### config.mk
export PLATFORM = asap7
export DESIGN_NAME = dmem_lsu
export DESIGN_NICKNAME = d
export VERILOG_FILES = /design/src/rtl/dmem_lsu_pkg.sv /design/src/rtl/dmem_lsu_align.sv /design/src/rtl/dmem_lsu.sv
export SDC_FILE = /design/constraint.sdc
export NUM_CORES = 1
export LEC_CHECK = 0
export BUFFER_PORTS_ARGS = -buffer_cell BUFx2_ASAP7_75t_R
export CAP_MARGIN = 10
export CELL_PAD_IN_SITES_DETAIL_PLACEMENT = 1
export CELL_PAD_IN_SITES_GLOBAL_PLACEMENT = 2
export CORE_MARGIN = 1.5
export CORE_UTILIZATION = 36
export CORNER = BC
export CTS_BUF_LIST = BUFx16f_ASAP7_75t_R
export CTS_CLUSTER_DIAMETER = 25
export DETAILED_ROUTE_END_ITERATION = 6
export PLACE_DENSITY = 0.94
export SLEW_MARGIN = 40
export SYNTH_ARGS = -nofsm -noshare
export SYNTH_HDL_FRONTEND = slang
export SYNTH_HIERARCHICAL = 1
export SYNTH_MINIMUM_KEEP_SIZE = 0
export SYNTH_SLANG_ARGS = --single-unit
### constraint.sdc
# times in ps, capacitances in fF
create_clock -name clk -period 510 [get_ports clk]
set_input_delay 102 -clock clk [delete_from_list [all_inputs] [get_ports clk]]
set_output_delay 102 -clock clk [all_outputs]
set_load 0.5 [all_outputs]
### src/rtl/dmem_lsu_pkg.sv
// Shared types and helpers for the data-memory load/store initiator.
// Misalignment trapping is selected with DMEM_MISALIGN_TRAP_EN.
package dmem_lsu_pkg;

  typedef enum logic [1:0] {
    S_IDLE = 2'd0,
    S_ACC  = 2'd1,
    S_WAIT = 2'd2,
    S_RESP = 2'd3
  } state_e;

  localparam logic [2:0] F3_B  = 3'b000;
  localparam logic [2:0] F3_H  = 3'b001;
  localparam logic [2:0] F3_W  = 3'b010;
  localparam logic [2:0] F3_BU = 3'b100;
  localparam logic [2:0] F3_HU = 3'b101;

  // funct3[1:0]==11 behaves as a word access
  function automatic logic misaligned(
    input logic [2:0] f3,
    input logic [1:0] lo
  );
    logic m;
    m = 1'b0;
    unique case (1'b1)
      f3[1]:           m = |lo;
      f3[1:0] == 2'b01: m = lo[0];
      default:         m = 1'b0;
    endcase
    return m;
  endfunction

endpackage

### src/rtl/dmem_lsu_align.sv
// Combinational lane logic: store mask/replication and load
// lane select with sign or zero extension.
module dmem_lsu_align
  import dmem_lsu_pkg::*;
(
  input  logic [2:0]  funct3,
  input  logic [1:0]  addr_lo,
  input  logic [31:0] st_data,
  input  logic [31:0] rd_word,
  output logic [3:0]  wmask,
  output logic [31:0] st_word,
  output logic [31:0] ld_data
);

  logic        is_b;
  logic        is_h;
  logic [7:0]  b;
  logic [15:0] h;

  assign is_b = (funct3[1:0] == 2'b00);
  assign is_h = (funct3[1:0] == 2'b01);

  always_comb begin
    b       = rd_word[{addr_lo, 3'b000} +: 8];
    h       = addr_lo[1] ? rd_word[31:16] : rd_word[15:0];
    wmask   = 4'b1111;
    st_word = st_data;
    ld_data = rd_word;
    unique case (1'b1)
      is_b: begin
        wmask   = 4'b0001 << addr_lo;
        st_word = {4{st_data[7:0]}};
        ld_data = funct3[2] ? {24'b0, b}
                            : {{24{b[7]}}, b};
      end
      is_h: begin
        wmask   = 4'b0011 << {addr_lo[1], 1'b0};
        st_word = {2{st_data[15:0]}};
        ld_data = funct3[2] ? {16'b0, h}
                            : {{16{h[15]}}, h};
      end
      default: begin
        wmask   = 4'b1111;
        st_word = st_data;
        ld_data = rd_word;
      end
    endcase
  end

endmodule

### src/rtl/dmem_lsu.sv
// Load/store initiator for one data-memory port.
// DMEM_MISALIGN_TRAP_EN: misaligned requests return an error response.
module dmem_lsu
  import dmem_lsu_pkg::*;
#(
  parameter int ADDR_W = 32,
  parameter int TAG_W  = 5
) (
  input  logic              clk,
  input  logic              reset,
  input  logic              req_valid,
  output logic              req_ready,
  input  logic              req_we,
  input  logic [2:0]        req_funct3,
  input  logic [ADDR_W-1:0] req_addr,
  input  logic [31:0]       req_wdata,
  input  logic [TAG_W-1:0]  req_tag,
  output logic              resp_valid,
  input  logic              resp_ready,
  output logic [31:0]       resp_data,
  output logic [TAG_W-1:0]  resp_tag,
  output logic              resp_err,
  output logic              mem_cen,
  output logic [ADDR_W-1:0] mem_addr,
  output logic [3:0]        mem_wmask,
  output logic [31:0]       mem_wdata,
  input  logic [31:0]       mem_data
);

  state_e            state_q;
  logic              we_q;
  logic [2:0]        f3_q;
  logic [ADDR_W-1:0] addr_q;
  logic [31:0]       wdata_q;
  logic [TAG_W-1:0]  tag_q;
  logic [31:0]       rdata_q;
  logic              accept;
  logic              acc;
  logic [ADDR_W-1:0] addr_d;
  logic [3:0]        wmask;
  logic [31:0]       st_word;
  logic [31:0]       ld_data;

  assign req_ready = (state_q == S_IDLE);
  assign accept    = req_valid && req_ready;
  assign acc       = (state_q == S_ACC);

`ifdef DMEM_MISALIGN_TRAP_EN
  logic err_q;
  logic mis;
  assign mis    = misaligned(req_funct3, req_addr[1:0]);
  assign addr_d = req_addr;
`else
  // Without trapping, accesses snap to natural alignment
  always_comb begin
    addr_d = req_addr;
    unique case (1'b1)
      req_funct3[1]:            addr_d[1:0] = 2'b00;
      req_funct3[1:0] == 2'b01: addr_d[0]   = 1'b0;
      default:                  addr_d      = req_addr;
    endcase
  end
`endif

  always_ff @(posedge clk or posedge reset) begin
    if (reset) begin
      state_q <= S_IDLE;
      we_q    <= 1'b0;
      f3_q    <= 3'b0;
      addr_q  <= '0;
      wdata_q <= '0;
      tag_q   <= '0;
      rdata_q <= '0;
`ifdef DMEM_MISALIGN_TRAP_EN
      err_q   <= 1'b0;
`endif
    end else begin
      unique case (state_q)
        S_IDLE: begin
          if (accept) begin
            we_q    <= req_we;
            f3_q    <= req_funct3;
            addr_q  <= addr_d;
            wdata_q <= req_wdata;
            tag_q   <= req_tag;
`ifdef DMEM_MISALIGN_TRAP_EN
            if (mis) begin
              state_q <= S_RESP;
              rdata_q <= '0;
              err_q   <= 1'b1;
            end else begin
              state_q <= S_ACC;
              err_q   <= 1'b0;
            end
`else
            state_q <= S_ACC;
`endif
          end
        end
        S_ACC: begin
          state_q <= we_q ? S_IDLE : S_WAIT;
        end
        S_WAIT: begin
          rdata_q <= ld_data;
          state_q <= S_RESP;
        end
        S_RESP: begin
          if (resp_ready) state_q <= S_IDLE;
        end
        default: state_q <= S_IDLE;
      endcase
    end
  end

  dmem_lsu_align u_align (
    .funct3  (f3_q),
    .addr_lo (addr_q[1:0]),
    .st_data (wdata_q),
    .rd_word (mem_data),
    .wmask   (wmask),
    .st_word (st_word),
    .ld_data (ld_data)
  );

  assign resp_valid = (state_q == S_RESP);
  assign resp_data  = rdata_q;
  assign resp_tag   = tag_q;
`ifdef DMEM_MISALIGN_TRAP_EN
  assign resp_err   = err_q;
`else
  assign resp_err   = 1'b0;
`endif

  // Memory pins idle at zero outside the access cycle
  assign mem_cen   = acc;
  assign mem_addr  = acc ? addr_q : '0;
  assign mem_wmask = (acc && we_q) ? wmask : 4'b0;
  assign mem_wdata = (acc && we_q) ? st_word : 32'b0;

endmodule
==> out/qor.yml, run 1 <==
sta:
  fin_worst_skew_ps: 6.64
  fin_crit_sh_pct: 82.5
  fin_ws_ps: 89.1
  post-route-min-period_ps: 421
  slew_viol_final: 0
  relSlewSlack_pct: 48.2
  tns_ps: 0
  worst_pin_slew_ps: 166
  rsz0062_at_grt: "no"
  finalSetupViolCount: 0
  timing.fmax_ghz: 2.38
  timing.final.hold_violations: 0
synthesis:
  syn-instance-count: 687
  avgSynthCellArea_um2: 0.133
  synth_compound_area_share_pct: 22.2
  ys_types: 33
  async_reset_ff_share_pct: 100
  ys.flop_type: "DFFASRHQNx1"
  synth-adder-area-share_pct: 0
  yosysTopAreaCell: "DFFASRHQNx1"
  synthSimpleGateAreaFrac_pct: 23.4
  synth_warnings: 33
  yosys-top-cells-area: "DFFASRHQNx1 (44%), OA21x2 (12%), AND2x2 (7.0%)"
  ys_seq_area_share_pct: 44.3
  ys_ff_latch: 107
  synth_comb_area_leader: "simple AND/OR/NAND/NOR gates"
  synthXorXnorAreaFrac_pct: 0
  syn_area_um2: 91.5
  yosysTopAreaCellShare_pct: 44.3
drt:
  routed_wl_um: 2510
  drtIter0Drc: 121
  first_pass_iters: 4
  wl_m4_um: 265
  ant_nets: 0
  drc: 0
  wl_m3_um: 1070
  m2_length_um: 953
  routedWlPerCell_um: 2.30
  via_per_inst: 6.47
  vias: 7046
placement:
  dp_slack_ps: 132
  io_buffers: 216
  place_inst: 1073
  post_dp_cell_area_um2: 111
  gp_congestion: 0.553
  dp.final_hpwl_um: 1920
die:
  die_area_um2: 359
  die_w_um: 18.9
  initial_core_util_pct: 36.7
  dieHeight_um: 18.9
  fp-row-count: 58
  io_pins: 218
  core_um2: 249
clock_network:
  cts.clk_slew.worst_paths_ps: 11
  htree_num_levels: 3
  clk_latency_ps: 42
  cts_tree: "built"
  cts_buffers: 9
  cts_sinks: 107
  cts_hold_buf: 0
  ctsResizeCount: 0
  root_buffer: "BUFx16f"
  cts_setup_buffers: 0
  cts.path.max_buffers: 2
cells_and_area:
  area_delta_synth_final_pct: 24.8
  fin_area_um2: 114
  fin_cells: 1089
  nets: 1077
  drive_gt1_share_pct: 51.9
  antenna_cells: 0
power_and_ir_drop:
  ir_drop_v: 0.00454
  p_per_area_nw_per_um2: 18800
  p_leak_nw: 61.0
  fin_total_pwr_mw: 2.15
critical_path:
  end_kind: "output pin"
  crit_slowest_cell: "INVx1"
  cp_top_family: "buffers and inverters"
  critPathKind: "reg2out"
  worst_path_most_repeated_cell: "INVx1"
  cp.arrival_ps: 319
  max_stage_delay_ps: 77
  critPathBufInv: 4
  path_cells: "INVx1 > BUFx3 > INVx1 > OA211x2 > OR2x2 > AND2x2 > BUFx2"
  required_ps: 408
  crit_fanout: 35
  startpoint_type: "flip-flop"
global_route:
  overflow: 0
  grtUsageTotal_pct: 8.25
  grt_start_max_net_pins: 67
  grt_pass1_wl_um: 3750
  grt_pass1_vias: 6650
status:
  outcome: "finished clean"
flow_run:
  max-cap-violations: 0
hold_path:
  hp-class: "reg2reg"
==> per-layer routing <==
layer  vias up  GRT usage, %  share of wire (%)
M7           -             0                  0
M6           0             0                  0
M5           0          4.82                8.8
M4         132          3.72                 11
M3         445          14.8                 43
M2        3815          17.7                 38
M1        2654             -                  -
==> cell families (layout without fill, tap and decap cells) <==
| group | count (synthesis) | in the layout |
|---|---|---|
| AND/OR/NAND/NOR | 239 | 239 |
| buffers and inverters | 143 | 323 |
| flip-flops | 107 | 107 |
| other | 2 | 108 |
| AO/OA/AOI/OAI | 196 | 196 |
==> final timing paths <==
kind / slack, ps / endpoint / from / depth (start not counted)
setup / recovery: 89 / mem_wmask[2] / f3_q[1]$_DFFE_PP0P_ / 7
hold / removal: 38 / addr_q[0]$_DFFE_PP0P_ / addr_q[0]$_DFFE_PP0P_ / 1
setup reg to reg: 203 / resp_data[0]$_DFFE_PP0P_ / f3_q[1]$_DFFE_PP0P_ / 7
hold reg to reg: 38 / addr_q[0]$_DFFE_PP0P_ / addr_q[0]$_DFFE_PP0P_ / 1
max in group asynchronous: 314 / wdata_q[12]$_DFFE_PP0P_ / reset / 3
min in group asynchronous: 86 / resp_data[1]$_DFFE_PP0P_ / reset / 2
==> area by class of cell <==
type	instances	area [µm²]
Multi-Input combinational cell	435	41.8
Inverter	85	3.81
Tie cell	108	4.72
Tap cell	116	3.38
Fill cell	1749	135
Sequential cell	107	40.6
Clock inverter	7	0.744
Timing Repair Buffer	222	16.4
Clock buffer	9	2.89
==> registers in the layout, indices dropped and copies added (netlist names) <==
name       flops
addr_q        32
f3_q           3
resp_data     32
resp_tag       5
state_q        2
wdata_q       32
we_q           1
==> cells in the final DEF, fill, tap and decap left out, types with 2 or more instances in the layout <==
cell type / synthesis / routed
OR2x2: 57 / 57
AO221x2: 4 / 4
INVx2: 3 / 6
OA21x2: 111 / 111
INVx1: 81 / 81
BUFx2: 29 / 216
AO21x1: 62 / 62
AO21x2: 2 / 2
DFFASRHQNx1: 107 / 107
BUFx16f: 0 / 9
NAND2x1: 32 / 32
INVx3: 1 / 2
BUFx6f: 8 / 2
AND3x1: 6 / 6
AND2x2: 73 / 73
AO222x2: 7 / 7
AO221x1: 5 / 5
AO211x2: 2 / 2
TIEHIx1: 1 / 107
NOR2x1: 32 / 32
OR3x1: 32 / 32
BUFx3: 14 / 4
==> synthesized netlist by cell type (6+ instances only) <==
cell,n
BUFx3,14
BUFx4f,7
NOR2x1,32
AND2x2,73
AO21x1,62
BUFx6f,8
OR3x1,32
OA21x2,111
BUFx2,29
NAND2x1,32
DFFASRHQNx1,107
OR2x2,57
AO222x2,7
INVx1,81
AND3x1,6
==> metrics by stage <==
| stage | hold WS [ps] | util [%] |
|---|---|---|
| 2_1_floorplan | 36.9 | - |
| 3_3_place_gp | 38.3 | 44.4 |
| 3_5_place_dp | 38.3 | 44.4 |
| 4_1_cts | 38.6 | 45.8 |
| 5_1_grt | 39.8 | 45.8 |
| 6_report | 38.3 | 45.8 |
==> worst reg2reg max path, delay by kind of cell (launching register included) <==
family	cells	stage delay [ps]
AO/OA/AOI/OAI	3	120
buffers and inverters	3	119
flip-flops	1	38
AND/OR/NAND/NOR	1	21
==> power breakdown <==
part           total [mW]  switching, mW  internal (mW)
clock network       0.300          0.132          0.167
logic                1.20          0.541          0.662
registers           0.645         0.0774          0.568
(Power assumes the default switching activity.)
==> inputs of run 2 (changes only) <==
ABC_AREA = 1   (was default)
CORE_UTILIZATION = 34   (was 36)
PLACE_DENSITY = 0.88   (was 0.94)
clock period = 437 ps   (was 510 ps; I/O delays follow)
==> run 2 against run 1 <==
Net effect:
- global-route usage fell by 0.28 points
- synthesized cell count rose by 22%
- non-clock buffer count rose by 8
- power rose by 16%
- first-iteration DRC count rose by 36%
- utilization fell by 3.7 points
- sequential power rose by 2%
- synthesized area rose by 16%
- clock-buffer cell count did not move
- largest power group unchanged
- clock power rose by 24%
==> out/qor.yml, run 2 <==
status:
  outcome: "finished clean"
clock_network:
  cts_setup_buffers: 0  # unchanged
  root_buffer: "BUFx16f"
  cts_sinks: 107  # unchanged
  cts_buffers: 9  # unchanged
  cts.path.max_buffers: 2  # unchanged
  cts_tree: "built"
  cts.clk_slew.worst_paths_ps: 12  # about the same
  cts_hold_buf: 0  # unchanged
  htree_num_levels: 3  # unchanged
  ctsResizeCount: 0  # unchanged
  clk_latency_ps: 43  # about the same
critical_path:
  startpoint_type: "flip-flop"
  crit_start: "f3_q[1]$_DFFE_PP0P_"
  cp_top_family: "buffers and inverters"
  crit_fanout: 35  # unchanged
  crit_slowest_cell: "BUFx3"
  endpoint: "mem_wmask[0]"
  end_kind: "output pin"
  reg2reg_depth: 4  # -3
  critPathKind: "reg2out"
  cp.arrival_ps: 255  # -64 ps
  critPathBufInv: 4  # unchanged
  path_cells: "INVx1 > BUFx3 > INVx2 > OA21x2 > NAND2x2 > AND3x1 > BUFx2"
  reg2reg_slack_ps: 158  # -45 ps
  reg2reg_to: "wdata_q[7]$_DFFE_PP0P_"
  max_stage_delay_ps: 45  # -32 ps
  crit_cells: 7  # unchanged
  required_ps: 350  # -58 ps
  r2r_start: "state_q[1]$_DFFE_PP0P_"
synthesis:
  async_reset_ff_share_pct: 100  # unchanged
  ys.flop_type: "DFFASRHQNx1"
  syn_area_um2: 106  # +16%
  yosys-top-cells-area: "DFFASRHQNx1 (38%), OAI21x1 (23%), INVx1 (9.0%)"
  synth_comb_area_leader: "compound AO/OA/AOI/OAI gates"
  synth_compound_area_share_pct: 28.4  # +6.2 points
  avgSynthCellArea_um2: 0.127  # -4.9%
  synth.most_common_cell: "INVx1"
  ys_ff_latch: 107  # unchanged
  ys_seq_area_share_pct: 38.3  # -6.0 points
  yosys-top-cells-count: "INVx1 (217), OAI21x1 (212), DFFASRHQNx1 (107)"
  ys_types: 31  # -6.1%
  synthXorXnorAreaFrac_pct: 0  # unchanged
  synth_warnings: 33  # unchanged
  syn-instance-count: 836  # +22%
  yosysTopAreaCell: "DFFASRHQNx1"
  synth-adder-area-share_pct: 0  # unchanged
  yosysTopAreaCellShare_pct: 38.3  # -6.0 points
  synthSimpleGateAreaFrac_pct: 16.4  # -7.0 points
drt:
  vias: 8014  # +14%
  ant_nets: 0  # unchanged
  drc: 0  # unchanged
  drtIter0Drc: 164  # +36%
  via_per_inst: 6.41  # -0.91%
  routedWlPerCell_um: 2.24  # -2.7%
  routed_wl_um: 2800  # +12%
  first_pass_iters: 5  # +1
sta:
  timing.final.hold_violations: 0  # unchanged
  post-route-min-period_ps: 343
  worst_pin_slew_ps: 181  # +14.9 ps
  rsz0062_at_grt: "no"
  fin_worst_skew_ps: 6.27  # -0.364 ps
  relSlewSlack_pct: 43.6  # -4.7 points
  slew_viol_final: 0  # unchanged
  timing.fmax_ghz: 2.92
  tns_ps: 0  # unchanged
  fin_crit_sh_pct: 78.4
  hold_slack_ps: 44.2  # +5.90 ps
  finalSetupViolCount: 0  # unchanged
hold_path:
  hp-class: "reg2reg"
  worstHoldStart: "wdata_q[21]$_DFFE_PP0P_"
placement:
  dp.final_hpwl_um: 2150  # +12%
  io_buffers: 216  # unchanged
  gp_congestion: 0.566  # +2.3%
cells_and_area:
  nets: 1226  # +14%
  antenna_cells: 0  # unchanged
  area_delta_synth_final_pct: 20.9
  final_common_cell: "BUFx2"
  mostFrequentLayoutCells: "BUFx2 (216), INVx1 (214), OAI21x1 (212), DFFASRHQNx1 (107), TIEHIx1 (107)"
  drive_gt1_share_pct: 25.8  # -26 points
die:
  dieHeight_um: 20.7  # +9.0%
  fp-row-count: 64  # +10%
  io_pins: 218  # unchanged
  initial_core_util_pct: 34.8  # -1.9 points
  die_area_um2: 426  # +19%
  core_um2: 304  # +22%
  die_w_um: 20.7  # +9.0%
global_route:
  grt_pass1_wl_um: 4310  # +15%
  grt_pass1_vias: 7775  # +17%
  grtUsageTotal_pct: 7.97  # -0.28 points
  overflow: 0  # unchanged
  grt_start_max_net_pins: 74  # +10%
power_and_ir_drop:
  ir_drop_v: 0.00481  # +6.1%
  p_leak_nw: 59.5  # -2.4%
  p_per_area_nw_per_um2: 19400  # +3.4%
flow_run:
  max-cap-violations: 0  # unchanged
run 2: kinds of logic after synthesis:
family / after synthesis
DFF: 107
other: 2
and+or+nand+nor: 181
buffers and inverters: 288
AOI/OAI and AO/OA: 258
run 2: worst min path at each step:
stage                               to  slack, ps  cells after the start
6_report       wdata_q[21]$_DFFE_PP0P_         44                      3
5_1_grt        wdata_q[19]$_DFFE_PP0P_         46                      3
4_1_cts        wdata_q[19]$_DFFE_PP0P_         45                      3
3_5_place_dp   wdata_q[19]$_DFFE_PP0P_         44                      3
3_3_place_gp   wdata_q[21]$_DFFE_PP0P_         44                      3
2_1_floorplan  wdata_q[16]$_DFFE_PP0P_         43                      3
run 2: layout make-up:
class / instances / area [µm²]
Tap cell: 128 / 3.73
Timing Repair Buffer: 230 / 17.6
Multi-Input combinational cell: 439 / 47.5
Fill cell: 2099 / 176
Tie cell: 108 / 4.72
Clock inverter: 7 / 1.15
Sequential cell: 107 / 40.6
Clock buffer: 9 / 2.89
Inverter: 222 / 9.96
run 2: stage by stage:
stage                     worst slack, ps  utilization, %  power, mW  cells  area [µm²]
final                                94.5            42.1       2.49   1250         128
after global routing                 84.4            42.1       2.61   1250         128
after CTS                            89.0            42.0       2.50   1249         128
after detailed placement              136            40.7       2.13   1233         124
after global placement                142            40.6       2.11   1231         123
after floorplan                       152               -       1.98    942         111
run 2: tightest hold or removal path: stages, from the launching register on:
cell	delay (ps)
DFFASRHQNx1	37
INVx1	8
OAI21x1	6
OAI21x1	5
run 2: power breakdown:
group / internal (mW) / total [mW] / switching [mW]
sequential: 0.600 / 0.659 / 0.0586
combinational: 0.534 / 1.46 / 0.924
clock: 0.201 / 0.372 / 0.171
run 2: per-layer routing:
layer	global-route usage (%)	part of all wire, %	wire (µm)
M3	14.7	45	1260
M5	2.98	5.5	155
M7	0	0	0
M4	4.28	11	315
M6	0	0	0
M2	17.3	38	1070
==> inputs of run 3 (changes only) <==
ABC_AREA = 0   (was 1)
CORE_UTILIZATION = 33   (was 34)
clock period = 330 ps   (was 437 ps; I/O delays follow)
==> run 3 against run 2 <==
Net effect:
- wire length down 10%
- largest cell class unchanged
- final cell count decreased by 12%
- cell area is 10% lower
- clock-buffer cell count stayed put
- utilization about the same
- largest power group unchanged
==> out/qor.yml, run 3 (synthesized netlist as in run 1, its figures left out) <==
hold_path:
  hp-class: "in2reg"
cells_and_area:
  nets: 1084  # -12%
  mostFrequentLayoutCells: "BUFx2 (216), OA21x2 (111), DFFASRHQNx1 (107), TIEHIx1 (107), INVx1 (81)"
  antenna_cells: 0  # unchanged
  multi_input_area_um2: 41.8  # -12%
  area_delta_synth_final_pct: 25.9
  regArea_um2: 40.6  # unchanged
  final_common_cell: "BUFx2"
  drive_gt1_share_pct: 52.2  # +26 points
  fillers: 1814  # -14%
clock_network:
  cts_setup_buffers: 0  # unchanged
  root_buffer: "BUFx16f"
  cts.clk_slew.worst_paths_ps: 14  # about the same
  ctsResizeCount: 0  # unchanged
  cts_sinks: 107  # unchanged
  cts_tree: "built"
  cts_buffers: 9  # unchanged
  cts_hold_buf: 0  # unchanged
  clk_latency_ps: 40  # -3 ps
  cts.path.max_buffers: 2  # unchanged
  htree_num_levels: 3  # unchanged
global_route:
  overflow: 0  # unchanged
  grt_pass1_wl_um: 3780  # -12%
  busiest_layer: "M2"
  grt_pass1_vias: 6710  # -14%
  globalRoutem3Util_pct: 14.2  # -0.50 points
  grt_start_max_net_pins: 45  # -39%
  grt_use_m4_pct: 5.01  # +0.73 points
  use_m2_pct: 16.8  # -0.45 points
  grtUsageTotal_pct: 7.81  # -0.16 points
sta:
  rsz0062_at_grt: "no"
  tns_ps: 0  # unchanged
  timing.final.hold_violations: 0  # unchanged
  finalSetupViolCount: 0  # unchanged
  fin_ws_ps: 39.0  # -55.4 ps
  fin_worst_skew_ps: 4.12  # -2.16 ps
  timing.fmax_ghz: 3.44
  hold_slack_ps: 38.3  # -5.85 ps
  worst_pin_slew_ps: 113  # -67.4 ps
  fin_crit_sh_pct: 88.2
  slew_viol_final: 0  # unchanged
  relSlewSlack_pct: 64.6  # +21 points
  post-route-min-period_ps: 291
die:
  die_area_um2: 386  # -9.4%
  core_um2: 274  # -10%
  die_w_um: 19.7  # -4.8%
  io_pins: 218  # unchanged
  dieHeight_um: 19.7  # -4.8%
  initial_core_util_pct: 33.4  # -1.4 points
  fp-row-count: 61  # -4.7%
flow_run:
  max-cap-violations: 0  # unchanged
drt:
  first_pass_iters: 4  # -1
  vias: 7010  # -13%
  routedWlPerCell_um: 2.28  # +1.7%
  via_per_inst: 6.36  # -0.78%
  ant_nets: 0  # unchanged
  drtIter0Drc: 115  # -30%
  drc: 0  # unchanged
  routed_wl_um: 2510  # -10%
critical_path:
  end_kind: "output pin"
  cp.arrival_ps: 225  # -30 ps
  startpoint_type: "flip-flop"
  critPathKind: "reg2out"
  required_ps: 264  # -86 ps
  crit_fanout: 13  # -63%
placement:
  io_buffers: 216  # unchanged
  dp.final_hpwl_um: 1930  # -10%
  dp_slack_ps: 77.5  # -58.3 ps
  gp_congestion: 0.551  # -2.7%
power_and_ir_drop:
  p_leak_nw: 61.9  # +4.1%
  fin_total_pwr_mw: 3.33  # +34%
  p_per_area_nw_per_um2: 28900  # +49%
  ir_drop_v: 0.00869  # +81%
status:
  outcome: "finished clean"
[run 3: cell count changes in the layout (fill, tap and decap cells not counted), sizes merged, moves of 7 or more]
| cell | change |
|---|---|
| AO222 | +7 |
| NAND2 | -41 |
| AO21 | +46 |
| NOR2 | +26 |
| OR3 | +31 |
| OA21 | +108 |
| AO22 | -7 |
| AND3 | -62 |
| OAI21 | -211 |
| NAND3 | -8 |
| AND2 | +52 |
| AOI22 | -8 |
| OR2 | +58 |
| INV | -136 |
[run 3: final cells by class]
| type | count | share of cell area, % |
|---|---|---|
| inverters | 85 | 3.30 |
| well taps | 122 | 3.09 |
| flip-flops and latches | 107 | 35.2 |
| tie cells | 108 | 4.10 |
| clock inverters | 7 | 0.645 |
| clock buffers | 9 | 2.50 |
| repair buffers | 229 | 14.9 |
| multi-input cells | 435 | 36.2 |
[run 3: worst max-delay path, cell delays in order, from the launching register on]
cell         delay (ps)
DFFASRHQNx1          39
INVx1                30
INVx1                35
AO21x1               24
NAND2x1              23
AND2x2               20
BUFx2                13
[run 3: power breakdown]
group          internal [mW]  leakage [nW]  total [mW]  switching, mW
clock network          0.259          3.31       0.464          0.205
registers              0.877          13.1        1.00          0.123
logic                   1.03          45.5        1.87          0.837
[run 3: per-stage QoR]
stage	utilization [%]	instance area, µm²	cells
5_1_grt	42.1	115	1102
2_1_floorplan	-	96.2	793
6_report	42.1	115	1102
3_3_place_gp	40.8	112	1086
4_1_cts	42.1	115	1102
3_5_place_dp	40.8	112	1086
[run 3: routing by layer]
metal	wire length, µm	vias up
M1	-	2668
M2	951	3800
M3	1100	419
M4	335	121
M5	125	2
M6	0	0
M7	0	-
[run 3: worst paths after layout]
check / startpoint / endpoint / slack [ps] / cells after the start
max: f3_q[0]$_DFFE_PP0P_ / mem_wmask[0] / 39 / 6
min: req_addr[10] / addr_q[10]$_DFFE_PP0P_ / 38 / 2
max reg2reg: f3_q[0]$_DFFE_PP0P_ / resp_data[13]$_DFFE_PP0P_ / 66 / 7
min reg2reg: addr_q[0]$_DFFE_PP0P_ / addr_q[0]$_DFFE_PP0P_ / 39 / 1
max in group asynchronous: reset / addr_q[20]$_DFFE_PP0P_ / 210 / 3
min in group asynchronous: reset / wdata_q[16]$_DFFE_PP0P_ / 44 / 2
